$ cat config.mk
export PLATFORM = ihp-sg13g2
export DESIGN_NAME = euler_step_sequencer_flat
export DESIGN_NICKNAME = d
export VERILOG_FILES = /design/src/rtl/euler_step_sequencer_if.sv /design/src/rtl/euler_step_sequencer.sv /design/src/flat_wrapper.sv
export SDC_FILE = /design/constraint.sdc
export NUM_CORES = 1
export LEC_CHECK = 0
export ABC_AREA = 1
export BUFFER_PORTS_ARGS = -buffer_cell sg13g2_buf_2
export CAP_MARGIN = 20
export CORE_MARGIN = 20
export CORE_UTILIZATION = 45
export CTS_CLUSTER_DIAMETER = 50
export CTS_CLUSTER_SIZE = 8
export DETAILED_ROUTE_END_ITERATION = 12
export PLACE_DENSITY_LB_ADDON = 0.3
export SKIP_LAST_GASP = 1
export SYNTH_ARGS = -nofsm -noshare
export SYNTH_HDL_FRONTEND = slang
export SYNTH_SLANG_ARGS = --single-unit
$ cat constraint.sdc
create_clock -name clk -period 1.9 [get_ports clk]
set_input_delay 0.19 -clock clk [delete_from_list [all_inputs] [get_ports clk]]
set_output_delay 0.19 -clock clk [all_outputs]
set_load 0.02 [all_outputs]
$ cat src/rtl/euler_step_sequencer_if.sv
// rtl/euler_step_sequencer_if.sv - derivative handshake and integrator operand/result bundle
interface euler_step_sequencer_if;
    logic        deriv_req;
    logic        deriv_valid;
    logic [31:0] deriv_in;
    logic [31:0] state_out;
    logic [31:0] integ_x;
    logic [31:0] integ_sum;

    modport master (
        output deriv_req,
        output state_out,
        output integ_x,
        input  deriv_valid,
        input  deriv_in,
        input  integ_sum
    );

    modport slave (
        input  deriv_req,
        input  state_out,
        input  integ_x,
        output deriv_valid,
        output deriv_in,
        output integ_sum
    );
endinterface

$ cat src/rtl/euler_step_sequencer.sv
// rtl/euler_step_sequencer.sv - Euler substep sequencer around the float integrator; optional EULER_NONFINITE_GUARD_EN
module euler_step_sequencer #(
    parameter int NSTEPS = 1024,
    parameter int CNT_W  = 11
) (
    input  logic                 clk,
    input  logic                 reset,
    input  logic                 start,
    input  logic                 init_load,
    input  logic [31:0]          init_value,
    euler_step_sequencer_if.master bus,
    output logic                 busy,
    output logic                 done,
    output logic [CNT_W-1:0]     step_count,
    output logic                 ovf
);

    typedef enum logic [1:0] {
        IDLE = 2'd0,
        REQ  = 2'd1,
        ACC  = 2'd2,
        DONE = 2'd3
    } fsm_t;

    localparam logic [CNT_W-1:0] LAST_STEP = CNT_W'(NSTEPS - 1);

    fsm_t             cur_st;
    fsm_t             nxt_st;
    logic [31:0]      state_q;
    logic [31:0]      x_q;
    logic [CNT_W-1:0] cnt_q;
    logic             run_start;
    logic             sum_nonfinite;

    // init_load wins over start when both arrive in IDLE
    assign run_start = (cur_st == IDLE) && start && !init_load;

    always_ff @(posedge clk or negedge reset) begin
        if (!reset) begin
            cur_st <= IDLE;
        end else begin
            cur_st <= nxt_st;
        end
    end

    always_comb begin
        nxt_st = cur_st;
        case (cur_st)
            IDLE:    if (run_start) nxt_st = REQ;
            REQ:     if (bus.deriv_valid) nxt_st = ACC;
            ACC:     nxt_st = (cnt_q == LAST_STEP) ? DONE : REQ;
            DONE:    nxt_st = IDLE;
            default: nxt_st = IDLE;
        endcase
    end

`ifdef EULER_NONFINITE_GUARD_EN
    logic ovf_q;

    assign sum_nonfinite = &bus.integ_sum[30:23];

    always_ff @(posedge clk or negedge reset) begin
        if (!reset) begin
            ovf_q <= 1'b0;
        end else if (run_start) begin
            ovf_q <= 1'b0;
        end else if ((cur_st == ACC) && sum_nonfinite) begin
            ovf_q <= 1'b1;
        end
    end

    assign ovf = ovf_q;
`else
    assign sum_nonfinite = 1'b0;
    assign ovf           = 1'b0;
`endif

    // Integrator sees state_q and x_q during ACC; its sum closes the loop at the ACC edge
    always_ff @(posedge clk or negedge reset) begin
        if (!reset) begin
            state_q <= 32'h0000_0000;
            x_q     <= 32'h0000_0000;
            cnt_q   <= '0;
        end else begin
            case (cur_st)
                IDLE: begin
                    if (init_load) begin
                        state_q <= init_value;
                    end else if (start) begin
                        cnt_q <= '0;
                    end
                end
                REQ: begin
                    if (bus.deriv_valid) begin
                        x_q <= bus.deriv_in;
                    end
                end
                ACC: begin
                    cnt_q <= cnt_q + 1'b1;
                    if (!sum_nonfinite) begin
                        state_q <= bus.integ_sum;
                    end
                end
                default: begin
                end
            endcase
        end
    end

    assign bus.state_out = state_q;
    assign bus.integ_x   = x_q;
    assign bus.deriv_req = (cur_st == REQ);
    assign busy          = (cur_st == REQ) || (cur_st == ACC);
    assign done          = (cur_st == DONE);
    assign step_count    = cnt_q;

endmodule
$ cat src/flat_wrapper.sv
// flat-port wrapper written by rule: the top's interface ports become plain ports
module euler_step_sequencer_flat 
#(
    parameter int NSTEPS = 1024,
    parameter int CNT_W  = 11
)
  (clk, reset, start, init_load, init_value, busy, done, step_count, ovf, bus_deriv_req, bus_state_out, bus_integ_x, bus_deriv_valid, bus_deriv_in, bus_integ_sum);
  euler_step_sequencer_if bus_i ();
  input  logic clk;
  input  logic reset;
  input  logic start;
  input  logic init_load;
  input  logic [31:0] init_value;
  output logic busy;
  output logic done;
  output logic [CNT_W-1:0] step_count;
  output logic ovf;
  output wire logic [$bits(bus_i.deriv_req)-1:0] bus_deriv_req;
  output wire logic [$bits(bus_i.state_out)-1:0] bus_state_out;
  output wire logic [$bits(bus_i.integ_x)-1:0] bus_integ_x;
  input wire logic [$bits(bus_i.deriv_valid)-1:0] bus_deriv_valid;
  input wire logic [$bits(bus_i.deriv_in)-1:0] bus_deriv_in;
  input wire logic [$bits(bus_i.integ_sum)-1:0] bus_integ_sum;
  assign bus_deriv_req = bus_i.deriv_req;
  assign bus_state_out = bus_i.state_out;
  assign bus_integ_x = bus_i.integ_x;
  assign bus_i.deriv_valid = bus_deriv_valid;
  assign bus_i.deriv_in = bus_deriv_in;
  assign bus_i.integ_sum = bus_integ_sum;
  euler_step_sequencer #(.NSTEPS(NSTEPS), .CNT_W(CNT_W)) u_core (.clk(clk), .reset(reset), .start(start), .init_load(init_load), .init_value(init_value), .bus(bus_i), .busy(busy), .done(done), .step_count(step_count), .ovf(ovf));
endmodule
Yosys cells after proc, flatten, opt, wreduce, memory -nomap -nowiden
Index checks and enable logic that the tools add are counted.
{"block": "totals", "input_bits": 101, "word_cells": 33, "ff_bits": 77, "out_inout_bits": 79}
{"block": "classes", "add_sub_neg": 1, "eq_ne": 9, "mux": 9, "n_reduce_logical": 10}
{"op": "$pmux 32 s2", "count": 1}
{"op": "$mux 32", "count": 1}
{"op": "$mux 11", "count": 2}
{"op": "$pmux 11 s2", "count": 1}
{"op": "$add 11x1->11 const B", "count": 1}
{"op": "$eq 11x10->1 const B", "count": 1}
{"op": "$pmux 2 s4", "count": 1}
{"op": "$mux 2", "count": 3}
{"op": "$ne 2x2->1 const B", "count": 3}
{"op": "$reduce_and 2->1", "count": 3}
{"op": "$eq 2x2->1 const B", "count": 2}
{"op": "$ne 2x1->1 const B", "count": 2}
{"op": "$reduce_and 3->1", "count": 1}
{"op": "$eq 2x1->1 const B", "count": 1}
{"op": "$logic_and 1x1->1", "count": 2}
{"op": "$logic_not 2->1", "count": 1}
{"op": "$reduce_bool 2->1", "count": 1}
{"op": "$logic_not 1->1", "count": 1}
{"op": "$logic_or 1x1->1", "count": 1}

Depth between registers and ports, before layout
Gate-level depths: netlist (run 1).
{"block": "logic_depth", "word_depth": 5, "ltp_mapped": 8, "mapped_depth_nobuf": 8}

Worst setup path before layout (run 1)
Ideal clock, no wire load.
{"block": "synth_path", "path_type": "register -> register", "start": "register u_core.cnt_q[0], in the netlist u_core.step_count[0]", "end": "register u_core.cnt_q[10], in the netlist u_core.step_count[10]", "required_ns": 1.781, "path_buffers": 0, "t_arrival_ns": 0.948, "path_stages_with_launch": 8, "period_less_slack_ns": 1.067, "setup_time_ns": 0.119, "path_slack_ns": 0.833, "cell_sequence": "dfrbpq_1 > nand2_2 > nor3_2 > nand3_1 > nor3_2 > nand2_2 > nand2_2 > nor2b_2"}
{"block": "synth_between", "elab_chain_cells": 2}
{"item": "from (decl)", "line": "euler_step_sequencer.sv:31", "rtl": "logic [CNT_W-1:0] cnt_q;"}
{"item": "from (signal assigned)", "line": "euler_step_sequencer.sv:99", "rtl": "cnt_q <= cnt_q + 1'b1;"}
{"item": "$add 11x1->11", "line": "euler_step_sequencer.sv:99"}
{"item": "$pmux 11 s2", "line": "euler_step_sequencer.sv:85", "rtl": "case (cur_st)"}
Every way passes these cells.
A chain may end at the register's enable or synchronous reset.

Worst setup path after layout (run 1)
{"block": "layout_path", "start": "register u_core.cur_st[1]", "end": "output port busy"}
{"block": "layout_between", "elab_chain_cells": 2, "word_cells_on_any_way": 3, "cone_classes": "eq/ne (2); reduce/logical (1)"}
{"item": "from (decl)", "line": "euler_step_sequencer.sv:27", "rtl": "fsm_t cur_st;"}
{"item": "from (signal assigned)", "line": "euler_step_sequencer.sv:42", "rtl": "cur_st <= nxt_st;"}
{"item": "$eq 2x1->1 or $eq 2x2->1 (tied branches)", "line": "euler_step_sequencer.sv:113", "rtl": "assign busy = (cur_st == REQ) || (cur_st == ACC);"}
{"item": "$logic_or 1x1->1 *", "line": "euler_step_sequencer.sv:113"}
{"item": "to (decl)", "line": "flat_wrapper.sv:14", "rtl": "output logic busy;"}
Every way passes the cells marked *; elsewhere a longest branch is shown, timed or not.

==> results of run 1 <==
==> metrics by stage <==
stage	power (mW)	std cells	util	instance area, µm²
after floorplan	4.544	327	-	6185
after global placement	5.405	528	0.6021	7963
after detailed placement	5.467	528	0.6021	7963
after CTS	6.538	548	0.6329	8372
after global routing	6.799	549	0.6342	8388
final	6.478	549	0.6342	8388
==> worst max-delay path by stage <==
stage / from / endpoint / slack, ns / cells after the start
final: u_core.cur_st[1]$_DFFE_PN0P_ / busy / 0.48 / 5
after global routing: u_core.cur_st[1]$_DFFE_PN0P_ / busy / 0.33 / 5
after CTS: u_core.cur_st[1]$_DFFE_PN0P_ / busy / 0.46 / 5
after detailed placement: u_core.cur_st[1]$_DFFE_PN0P_ / u_core.bus.state_out[2]$_DFFE_PN0P_ / 0.51 / 7
after global placement: u_core.cur_st[1]$_DFFE_PN0P_ / u_core.bus.state_out[8]$_DFFE_PN0P_ / 0.57 / 7
after floorplan: u_core.step_count[0]$_DFFE_PN0P_ / u_core.step_count[10]$_DFFE_PN0P_ / 0.83 / 7
==> report_power, final <==
group	internal [mW]	switching [mW]
sequential	3.16	0.257
clock	0.639	0.421
combinational	0.888	1.11
==> routing by layer <==
| layer | routed length, µm | vias to the layer above | track usage |
|---|---|---|---|
| Metal1 | - | 1602 | - |
| Metal2 | 9088 | 1336 | 0.2306 |
| Metal3 | 6459 | 52 | 0.1244 |
| Metal4 | 194 | 2 | 0 |
| Metal5 | 13 | - | 0 |
==> cell families after synthesis <==
family          Yosys count
compound gates           76
buf+inv                  34
flops                    77
mux                      32
other cells               1
simple gates            107
==> synth_stat cells <==
cell type / instances / area [µm²]
inv_2: 2 / 14.52
nor3_1: 4 / 36.29
dfrbpq_1: 77 / 3772
inv_1: 13 / 70.76
o21ai_1: 69 / 626.0
nor3_2: 2 / 32.66
mux2_1: 32 / 580.6
a21oi_1: 6 / 54.43
nand2_2: 5 / 54.43
nand2b_1: 32 / 290.3
nand2_1: 15 / 108.9
tielo: 1 / 7.258
inv_4: 1 / 10.89
buf_2: 4 / 36.29
nand3_1: 3 / 27.22
nand4_1: 2 / 21.77
nor2b_2: 1 / 12.70
nor2_1: 43 / 312.1
a21oi_2: 1 / 14.52
buf_1: 14 / 101.6
==> state kept, by name (all words and copies together), names as in the netlist <==
| register | flops |
|---|---|
| u_core.bus.integ_x | 32 |
| u_core.cur_st | 2 |
| u_core.bus.state_out | 32 |
| u_core.step_count | 11 |
==> what timing repair did <==
| action | 4_1_cts | 5_1_grt |
|---|---|---|
| hold buffers | 0 | 1 |
| endpoints found under the hold margin | 0 | 1 |
| setup endpoints to repair | 0 | 0 |
==> placed cells by master (no fill, tap or decap), types with 15 or more instances in the layout <==
cell type	count
buf_1	39
nand2b_1	32
dfrbpq_1	77
inv_1	16
nor2_1	43
buf_2	180
nand2_1	15
o21ai_1	69
mux2_1	32
buf_8	16
==> final cells by class <==
cell class	count	area [µm²]
clock inverters	3	16.33
fillers	681	4839
repair buffers	220	1932
inverters	16	96.16
clock buffers	17	391.9
multi-input cells	215	2172
flip-flops and latches	77	3772
tie cells	1	7.258
==> out/metrics.cfg, run 1 <==
[clock_tree]
htree_levels = 4
cts.sinks = 77
postCtsSetupBuffers = 0
cts_resized = 0
cts_tree = done
cts-buffers-inserted = 17
clk_pin_slew_ns = 0.03
clk_latency_ns = 0.33
clk_path_buf_depth = 2
cts_root_buf = buf_4

[grt]
grt.overflow.total = 0
grt_pass1_vias = 3116
grt_pass1_wl_mm = 22.89
grt_start_max_net_pins = 17
antenna_found_initial = 0
grtUsageTotal = 0.08557

[floorplan]
io_pins = 180
rows = 30
die_width_um = 157.2
core_area_um2 = 13230
dieArea_um2 = 24720
taps = 0
start_util = 0.4676
dieHeight_um = 157.2

[setup_path]
crit_buf_inv = 3
critPathLaunchType = flip-flop
cp_top_family = buffers and inverters
critical_path_peak_fanout = 7
crit_path_top_delay_cell = nor2_1
r2r-end = u_core.bus.state_out[2]$_DFFE_PN0P_
cp-end-kind = output pin
path_cells = inv_2 > nor2_1 > inv_1 > nand2_1 > buf_2
worstReg2RegStart = u_core.cur_st[1]$_DFFE_PN0P_
rrSetupSlack_ns = 0.49
slowest_delay_ns = 0.22
reg2reg_depth = 7
worstPathRequired_ns = 1.71
critPathArrivalTime_ns = 1.23
path_class = reg -> out

[logic_synthesis]
synthMuxAreaShare = 0.09387
synth_cell_type_count = 20
synth_nets = 428
synthXorXnorAreaFrac = 0
yosys_warnings = 1
yosys.area_share.simple = 0.1449
syn-cell-area_um2 = 6185
synth_compound_area_frac = 0.1123
synth_comb_area_leader = simple AND/OR/NAND/NOR gates
synthCells = 327
syn_area_per_cell_um2 = 18.92
ys_seq_area_frac = 0.6099
synth-seq-cells = 77

[sta]
setup_slack_ns = 0.4820
fin_skew_ns = 0.008668
drv_slew = 0
fin_setup_tns_ns = 0
clock.fmax_mhz = 705.2
hold_viol = 0
setup_viol_count_final = 0
rsz0062_at_grt = no
period_needed_ns = 1.418
fanout_violations = 1
max_slew_margin = 0.8953
hold-worst-slack_ns = 0.04733
worst_pin_slew_ns = 0.2625
finalCritPeriodShare = 0.7463

[detailed_routing]
drc_errors = 0
wl_per_cell_um = 28.70
detail-route-antenna-nets = 0
drt-total-wl_mm = 15.76
dr_total_vias = 2992
drtPass1Iterations = 6
avgViaCountPerCell = 5.450
drt_iter0_markers = 113

[run]
cap_violations = 0

[place]
portBuffers = 178
post-place-ws_ns = 0.5060
place.gp.congestion = 0.5403
place_hpwl_mm = 13.18

[power]
power_density_nw_per_um2 = 772.3
p_leak_nw = 360.9
irDropWorstVdd_v = 0.007825

[min_path]
min-delay-start = bus_deriv_in[14]
whs_endpoint = u_core.bus.integ_x[14]$_DFFE_PN0P_
hp-class = in -> reg
holdPathStages = 2

[finish]
area_growth_pct = 35.61
nets = 649
antenna_cells = 0
drive_gt1_frac = 0.3807

[run_status]
violations = fanout limit
status = finished, violations left

(Power assumes the default switching activity.)
==> run 2: changes to the inputs <==
--- a/config.mk
+++ b/config.mk
@@ -5,11 +5,11 @@
 export SDC_FILE = /design/constraint.sdc
 export NUM_CORES = 1
 export LEC_CHECK = 0
-export ABC_AREA = 1
+export ABC_AREA = 0
 export BUFFER_PORTS_ARGS = -buffer_cell sg13g2_buf_2
 export CAP_MARGIN = 20
 export CORE_MARGIN = 20
-export CORE_UTILIZATION = 45
+export CORE_UTILIZATION = 43
 export CTS_CLUSTER_DIAMETER = 50
 export CTS_CLUSTER_SIZE = 8
 export DETAILED_ROUTE_END_ITERATION = 12
==> constraint.sdc (replaced) <==
create_clock -name clk -period 1.2 [get_ports clk]
set_input_delay 0.12 -clock clk [delete_from_list [all_inputs] [get_ports clk]]
set_output_delay 0.12 -clock clk [all_outputs]
set_load 0.02 [all_outputs]
==> run 2 against run 1 <==
  * The run still ends with fanout limit unresolved
  * Synthesized area increased by 0.79%
  * Critical path depth decreased by 1
  * Sequential share of layout area decreased by 7.2 points
  * Final cell count increased by 14%
  * Worst setup slack got worse by 0.44 ns
  * Clock skew decreased by 0.0038 ns
  * Largest cell class unchanged
  * Largest power group unchanged
==> out/metrics.cfg, run 2 <==
[power]
internal-power_mw = 7.777  ; +66%
power_density_nw_per_um2 = 1100  ; +42%
irDropWorstVdd_v = 0.02003  ; +160%
clkPwrFrac = 0.154  ; -0.010
pwr-share-seq = 0.512  ; -0.016
p_leak_nw = 353.3  ; -2.1%
p_switching_mw = 3.216  ; +80%
p_sw_frac = 0.2926  ; +0.01628
p_comb_frac = 0.334  ; +0.025

[detailed_routing]
dr_total_vias = 3710  ; +24%
wl_metal4_um = 959  ; +390%
detail-route-antenna-nets = 0  ; unchanged
drt-total-wl_mm = 19.21  ; +22%
drt_iter0_markers = 219  ; +94%
avgViaCountPerCell = 5.917  ; +8.6%
wl_metal3_mm = 7.001  ; +8.4%
wl_metal2_mm = 11.25  ; +24%
drc_errors = 0  ; unchanged
drtPass1Iterations = 5  ; -1
wl_per_cell_um = 30.64  ; +6.8%

[sta]
hold_viol = 0  ; unchanged
max_slew_margin = 0.9043  ; +0.009000
worst_pin_slew_ns = 0.2399  ; -0.02257 ns
fin_setup_tns_ns = 0  ; unchanged
fin_skew_ns = 0.004915  ; -0.003753 ns
period_needed_ns = 1.156
fanout_violations = 1  ; unchanged
finalCritPeriodShare = 0.9636
drv_slew = 0  ; unchanged
setup_viol_count_final = 0  ; unchanged
clock.fmax_mhz = 864.8
setup_slack_ns = 0.04367  ; -0.4383 ns
rsz0062_at_grt = yes

[setup_path]
critPathArrivalTime_ns = 1.04  ; -0.19 ns
path_class = reg -> out
crit_buf_inv = 3  ; unchanged
worstPathRequired_ns = 1.08  ; -0.63 ns
slowest_delay_ns = 0.23  ; about the same
critPathLaunchType = flip-flop
rrSetupSlack_ns = 0.09  ; -0.40 ns
worstReg2RegStart = u_core.cur_st[1]$_DFFE_PN0P_
critical_path_peak_fanout = 8  ; +1
timing.critical_path.mode_cell = buf_2
path_cells = buf_2 > buf_2 > and2_1 > buf_2
crit_path_top_delay_cell = dfrbpq_2
cp-end-kind = output pin
cp_top_family = buffers and inverters
cp_num_cells = 4  ; -1
reg2reg_depth = 5  ; -2
r2r-end = u_core.bus.integ_x[21]$_DFFE_PN0P_
crit_start = u_core.cur_st[0]$_DFFE_PN0P_
endpoint = done

[logic_synthesis]
synthMostInstantiatedCell = dfrbpq_1
synth.area.top_cells = dfrbpq_1 61%, a22oi_1 12%, mux2_1 9.9%, o21ai_1 6.1%, buf_1 2.1%
syn_area_per_cell_um2 = 20.58  ; +8.8%
yosys_warnings = 1  ; unchanged
ys_seq_area_frac = 0.6053  ; -0.004543
ys.flop_type = dfrbpq_1
yosysTopAreaCell = dfrbpq_1
synth-seq-cells = 77  ; unchanged
synth_nets = 404  ; -5.6%
synth_cell_type_count = 24  ; +20%
synthCells = 303  ; -7.3%
synth_top_area_share = 0.6053  ; -0.004543
synth_commonest_cells = 77 x dfrbpq_1, 68 x a22oi_1, 42 x o21ai_1
syn-cell-area_um2 = 6234  ; +0.79%

[grt]
grt_pass1_vias = 3775  ; +21%
grt_start_max_net_pins = 17  ; unchanged
antenna_found_initial = 0  ; unchanged
grt_pass1_wl_mm = 28.04  ; +22%
grt.overflow.total = 0  ; unchanged
grtUsageTotal = 0.09831  ; +0.01274

[finish]
layout_common_cells = 187 x buf_2, 89 x dlygate4sd3_1, 76 x dfrbpq_1, 68 x a22oi_1, 50 x buf_1
fillers = 596  ; -12%
final_cells = 627  ; +14%
seqCellArea_um2 = 3774  ; about the same
drive_gt1_frac = 0.3381  ; -0.04257
final_common_cell = buf_2
nets = 727  ; +12%
design_area_um2 = 9992  ; +19%
antenna_cells = 0  ; unchanged
multi_input_area_um2 = 2195  ; +1.1%
area_growth_pct = 60.27

[run]
cap_violations = 0  ; unchanged

[clock_tree]
clk_latency_ns = 0.33  ; about the same
clk_path_buf_depth = 2  ; unchanged
cts_root_buf = buf_4
cts.sinks = 77  ; unchanged
htree_levels = 4  ; unchanged
cts-buffers-inserted = 17  ; unchanged
cts_tree = done
clk_pin_slew_ns = 0.04  ; about the same

[floorplan]
dieHeight_um = 160.4  ; +2.0%
rows = 31  ; +3.3%
core_area_um2 = 14060  ; +6.3%
start_util = 0.4434  ; -0.02427
io_pins = 180  ; unchanged
die_width_um = 160.4  ; +2.0%
taps = 0  ; unchanged
dieArea_um2 = 25730  ; +4.1%

[place]
placed_cells = 515  ; -2.5%
place.gp.congestion = 0.5548  ; +2.7%
portBuffers = 178  ; unchanged
place_hpwl_mm = 13.75  ; +4.3%
place_area_um2 = 8080  ; +1.5%
post-place-ws_ns = 0.07302  ; -0.4330 ns

[min_path]
hp-class = in -> reg

[run_status]
status = finished, violations left
violations = fanout limit

-- run 2: kinds of logic after synthesis --
group                  after synthesis  share of synthesized area
and+or+nand+nor                     45                    0.06376
other                                1                   0.001165
DFF                                 77                     0.6053
muxes                               34                    0.09899
AOI/OAI and AO/OA                  115                     0.1885
buffers and inverters               31                    0.04222
-- run 2: how the worst min path moves through the flow --
stage,from,end,slack [ns],cells after the start
2_1_floorplan,bus_deriv_valid,u_core.cur_st[0]$_DFFE_PN0P_,0.20,1
3_3_place_gp,bus_deriv_valid,u_core.cur_st[0]$_DFFE_PN0P_,0.30,2
3_5_place_dp,bus_deriv_valid,u_core.cur_st[0]$_DFFE_PN0P_,0.29,2
4_1_cts,init_value[22],u_core.bus.state_out[22]$_DFFE_PN0P_,0.0007,3
5_1_grt,init_value[4],u_core.bus.state_out[4]$_DFFE_PN0P_,0.001,3
6_report,init_value[22],u_core.bus.state_out[22]$_DFFE_PN0P_,0.008,3
-- run 2: per-stage QoR --
stage,utilization,total power [mW],hold slack (ns)
2_1_floorplan,-,7.491,0.2018
3_3_place_gp,0.5746,8.954,0.2979
3_5_place_dp,0.5746,9.058,0.2924
4_1_cts,0.7022,10.93,0.0006581
5_1_grt,0.7106,11.47,0.0009638
6_report,0.7106,10.99,0.007516
-- run 2: power by group through the flow --
stage | Sequential, mW | Combinational (mW) | Clock (mW)
finish | 5.63 | 3.67 | 1.69
global route | 5.72 | 3.93 | 1.81
CTS | 5.61 | 3.61 | 1.71
detailed placement | 5.64 | 3.42 | 0
global placement | 5.60 | 3.36 | 0
floorplan | 6.16 | 1.33 | 0
-- run 2: layout make-up --
type                            count  share of cell area
Timing Repair Buffer              329              0.3577
Multi-Input combinational cell    194              0.2197
Tie cell                            1           0.0007263
Clock buffer                       17             0.03922
Clock inverter                      3            0.001634
Inverter                            6            0.003269
Sequential cell                    77              0.3777
-- run 2: layer usage --
metal,global-route usage,vias up,share of wire
Metal5,0,-,0.00031
Metal4,0.005470,2,0.050
Metal3,0.1267,129,0.36
Metal2,0.2811,1728,0.59
Metal1,-,1851,-
-- run 2: worst min-delay path: cells and delay by family --
family          cells  cell delay (ns)
compound gates      2             0.12
buf+inv             1             0.06
-- run 2: repair_timing --
action | 4_1_cts | 5_1_grt
endpoints found under the hold margin | 66 | 5
pin swaps | 0 | 1
setup buffers | 0 | 3
gates resized for setup | 6 | 2
setup endpoints to repair | 1 | 10
hold buffers | 84 | 5
==> run 3: changes to the inputs <==
--- a/config.mk
+++ b/config.mk
@@ -9,7 +9,8 @@
 export BUFFER_PORTS_ARGS = -buffer_cell sg13g2_buf_2
 export CAP_MARGIN = 20
 export CORE_MARGIN = 20
-export CORE_UTILIZATION = 43
+export CORE_UTILIZATION = 44
+export CTS_BUF_LIST = sg13g2_buf_4 sg13g2_buf_8
 export CTS_CLUSTER_DIAMETER = 50
 export CTS_CLUSTER_SIZE = 8
 export DETAILED_ROUTE_END_ITERATION = 12
==> run 3 against run 2 <==
  * The run still ends with fanout limit unresolved
  * Sequential share of layout area up 0.60 points
  * Non-clock buffer count shrank 13
  * Fmax rose by 2.0%
  * Highest routed layer is now Metal4
==> out/metrics.cfg, run 3 (synthesized netlist as in run 2, its figures left out) <==
[run_status]
status = finished, violations left
violations = fanout limit

[sta]
max_slew_margin = 0.9045  ; about the same
fin_skew_ns = 0.004154  ; -0.0007606 ns
setup_slack_ns = 0.06676  ; +0.02308 ns
fanout_violations = 1  ; unchanged
setup_viol_count_final = 0  ; unchanged
fin_setup_tns_ns = 0  ; unchanged
finalCritPeriodShare = 0.9444  ; -0.01924
worst_pin_slew_ns = 0.2395  ; -0.0004659 ns
rsz0062_at_grt = yes
drv_slew = 0  ; unchanged
hold_viol = 0  ; unchanged
period_needed_ns = 1.133  ; -0.02308 ns
clock.fmax_mhz = 882.4  ; +2.0%

[setup_path]
critPathArrivalTime_ns = 1.01  ; -0.03 ns
rrSetupSlack_ns = 0.13  ; +0.04 ns
worstPathRequired_ns = 1.08  ; about the same
cp-end-kind = output pin
crit_start = u_core.cur_st[0]$_DFFE_PN0P_
worstReg2RegStart = u_core.cur_st[1]$_DFFE_PN0P_
path_class = reg -> out
critPathLaunchType = flip-flop
critical_path_peak_fanout = 7  ; -1

[clock_tree]
clk_path_buf_depth = 2  ; unchanged
cts_root_buf = buf_4
htree_levels = 4  ; unchanged
cts.sinks = 77  ; unchanged
clk_latency_ns = 0.33  ; about the same
postCtsSetupBuffers = 0  ; unchanged
cts_tree = done
clk_pin_slew_ns = 0.03  ; about the same
cts-buffers-inserted = 17  ; unchanged

[grt]
antenna_found_initial = 0  ; unchanged
grt_start_max_net_pins = 17  ; unchanged
grtUsageTotal = 0.1012  ; +0.002847
grt_pass1_vias = 3788  ; +0.34%
grt.overflow.total = 0  ; unchanged
grt_pass1_wl_mm = 28.81  ; +2.8%

[power]
p_switching_mw = 3.203  ; -0.42%
internal-power_mw = 7.751  ; -0.34%
pwr-share-seq = 0.513  ; about the same
power_density_nw_per_um2 = 1114  ; +1.3%
p_comb_frac = 0.334  ; about the same
clkPwrFrac = 0.153  ; about the same
p_sw_frac = 0.2924  ; about the same
p_leak_nw = 320.2  ; -9.4%
irDropWorstVdd_v = 0.01781  ; -11%

[floorplan]
die_width_um = 159.0  ; -0.86%
start_util = 0.4637  ; +0.02034
taps = 0  ; unchanged
dieArea_um2 = 25290  ; -1.7%
rows = 30  ; -3.2%
dieHeight_um = 159.0  ; -0.86%
core_area_um2 = 13440  ; -4.4%
io_pins = 180  ; unchanged

[detailed_routing]
detail-route-antenna-nets = 0  ; unchanged
avgViaCountPerCell = 6.148  ; +3.9%
dr_total_vias = 3775  ; +1.8%
drtPass1Iterations = 6  ; +1
drt_iter0_markers = 250  ; +14%
drc_errors = 0  ; unchanged
drt-total-wl_mm = 19.18  ; -0.17%
wl_per_cell_um = 31.24  ; +1.9%

[place]
portBuffers = 178  ; unchanged
post-place-ws_ns = 0.1364  ; +0.06339 ns
place_hpwl_mm = 13.88  ; +0.91%
place.gp.congestion = 0.5781  ; +4.2%

[finish]
nets = 714  ; -1.8%
drive_gt1_frac = 0.3436  ; +0.005530
antenna_cells = 0  ; unchanged
layout_common_cells = 188 x buf_2, 81 x dlygate4sd3_1, 77 x dfrbpq_1, 68 x a22oi_1, 44 x buf_1
final_common_cell = buf_2
area_growth_pct = 57.68

[min_path]
hp-class = in -> reg
min-delay-start = init_value[13]

[run]
cap_violations = 0  ; unchanged

run 3: per-stage QoR:
stage                     hold WS, ns  utilization  cell area, µm²  cells  power, mW
after floorplan                0.2018            -            6234    303      7.491
after global placement         0.3009       0.6031            8109    515      8.989
after detailed placement       0.2933       0.6031            8109    515      9.086
after CTS                    0.002932       0.7305            9821    614      10.95
after global routing         0.001987       0.7312            9830    614      11.45
final                         0.01481       0.7312            9830    614      10.95
run 3: layout make-up:
type | instances | area (µm²)
sequential | 77 | 3772
fill | 574 | 3614
timing repair buffer | 316 | 3418
multi-input combinational | 194 | 2192
clock buffer | 17 | 391.9
inverter | 6 | 32.66
clock inverter | 3 | 16.33
tie | 1 | 7.258
run 3: routing by layer:
layer	GRT usage	wire [µm]	vias to the layer above
Metal1	-	-	1823
Metal2	0.2970	11420	1807
Metal3	0.1243	6765	145
Metal4	0.005517	996	0
Metal5	0	0	-
run 3: timing repair:
action                     in CTS  in global routing
hold endpoints to repair       64                  1
hold buffers                   80                  1
pin swaps                       0                  0
setup endpoints to repair       2                  2
gates resized for setup         3                  0
run 3: worst paths after layout:
kind / to / cells after the start
worst min-delay path: u_core.bus.state_out[13]$_DFFE_PN0P_ / 3
worst min register to register: u_core.bus.integ_x[9]$_DFFE_PN0P_ / 1
max in group asynchronous: u_core.bus.integ_x[8]$_DFFE_PN0P_ / 3
worst max register to register: u_core.bus.integ_x[14]$_DFFE_PN0P_ / 5
min in group asynchronous: u_core.bus.integ_x[28]$_DFFE_PN0P_ / 1
worst max-delay path: done / 4
run 3: worst max-delay path, cell delays in order, from the launching register on:
cell and delay, ns:
dfrbpq_1 0.19, buf_2 0.12, buf_1 0.16, and2_1 0.12, buf_2 0.10
run 3: power by group through the flow:
stage          Combinational [mW]  Clock, mW  Sequential (mW)
3_5_place_dp                 3.47          0             5.62
4_1_cts                      3.65       1.71             5.59
3_3_place_gp                 3.41          0             5.58
2_1_floorplan                1.33          0             6.16
6_report                     3.66       1.67             5.62
5_1_grt                      3.94       1.79             5.72
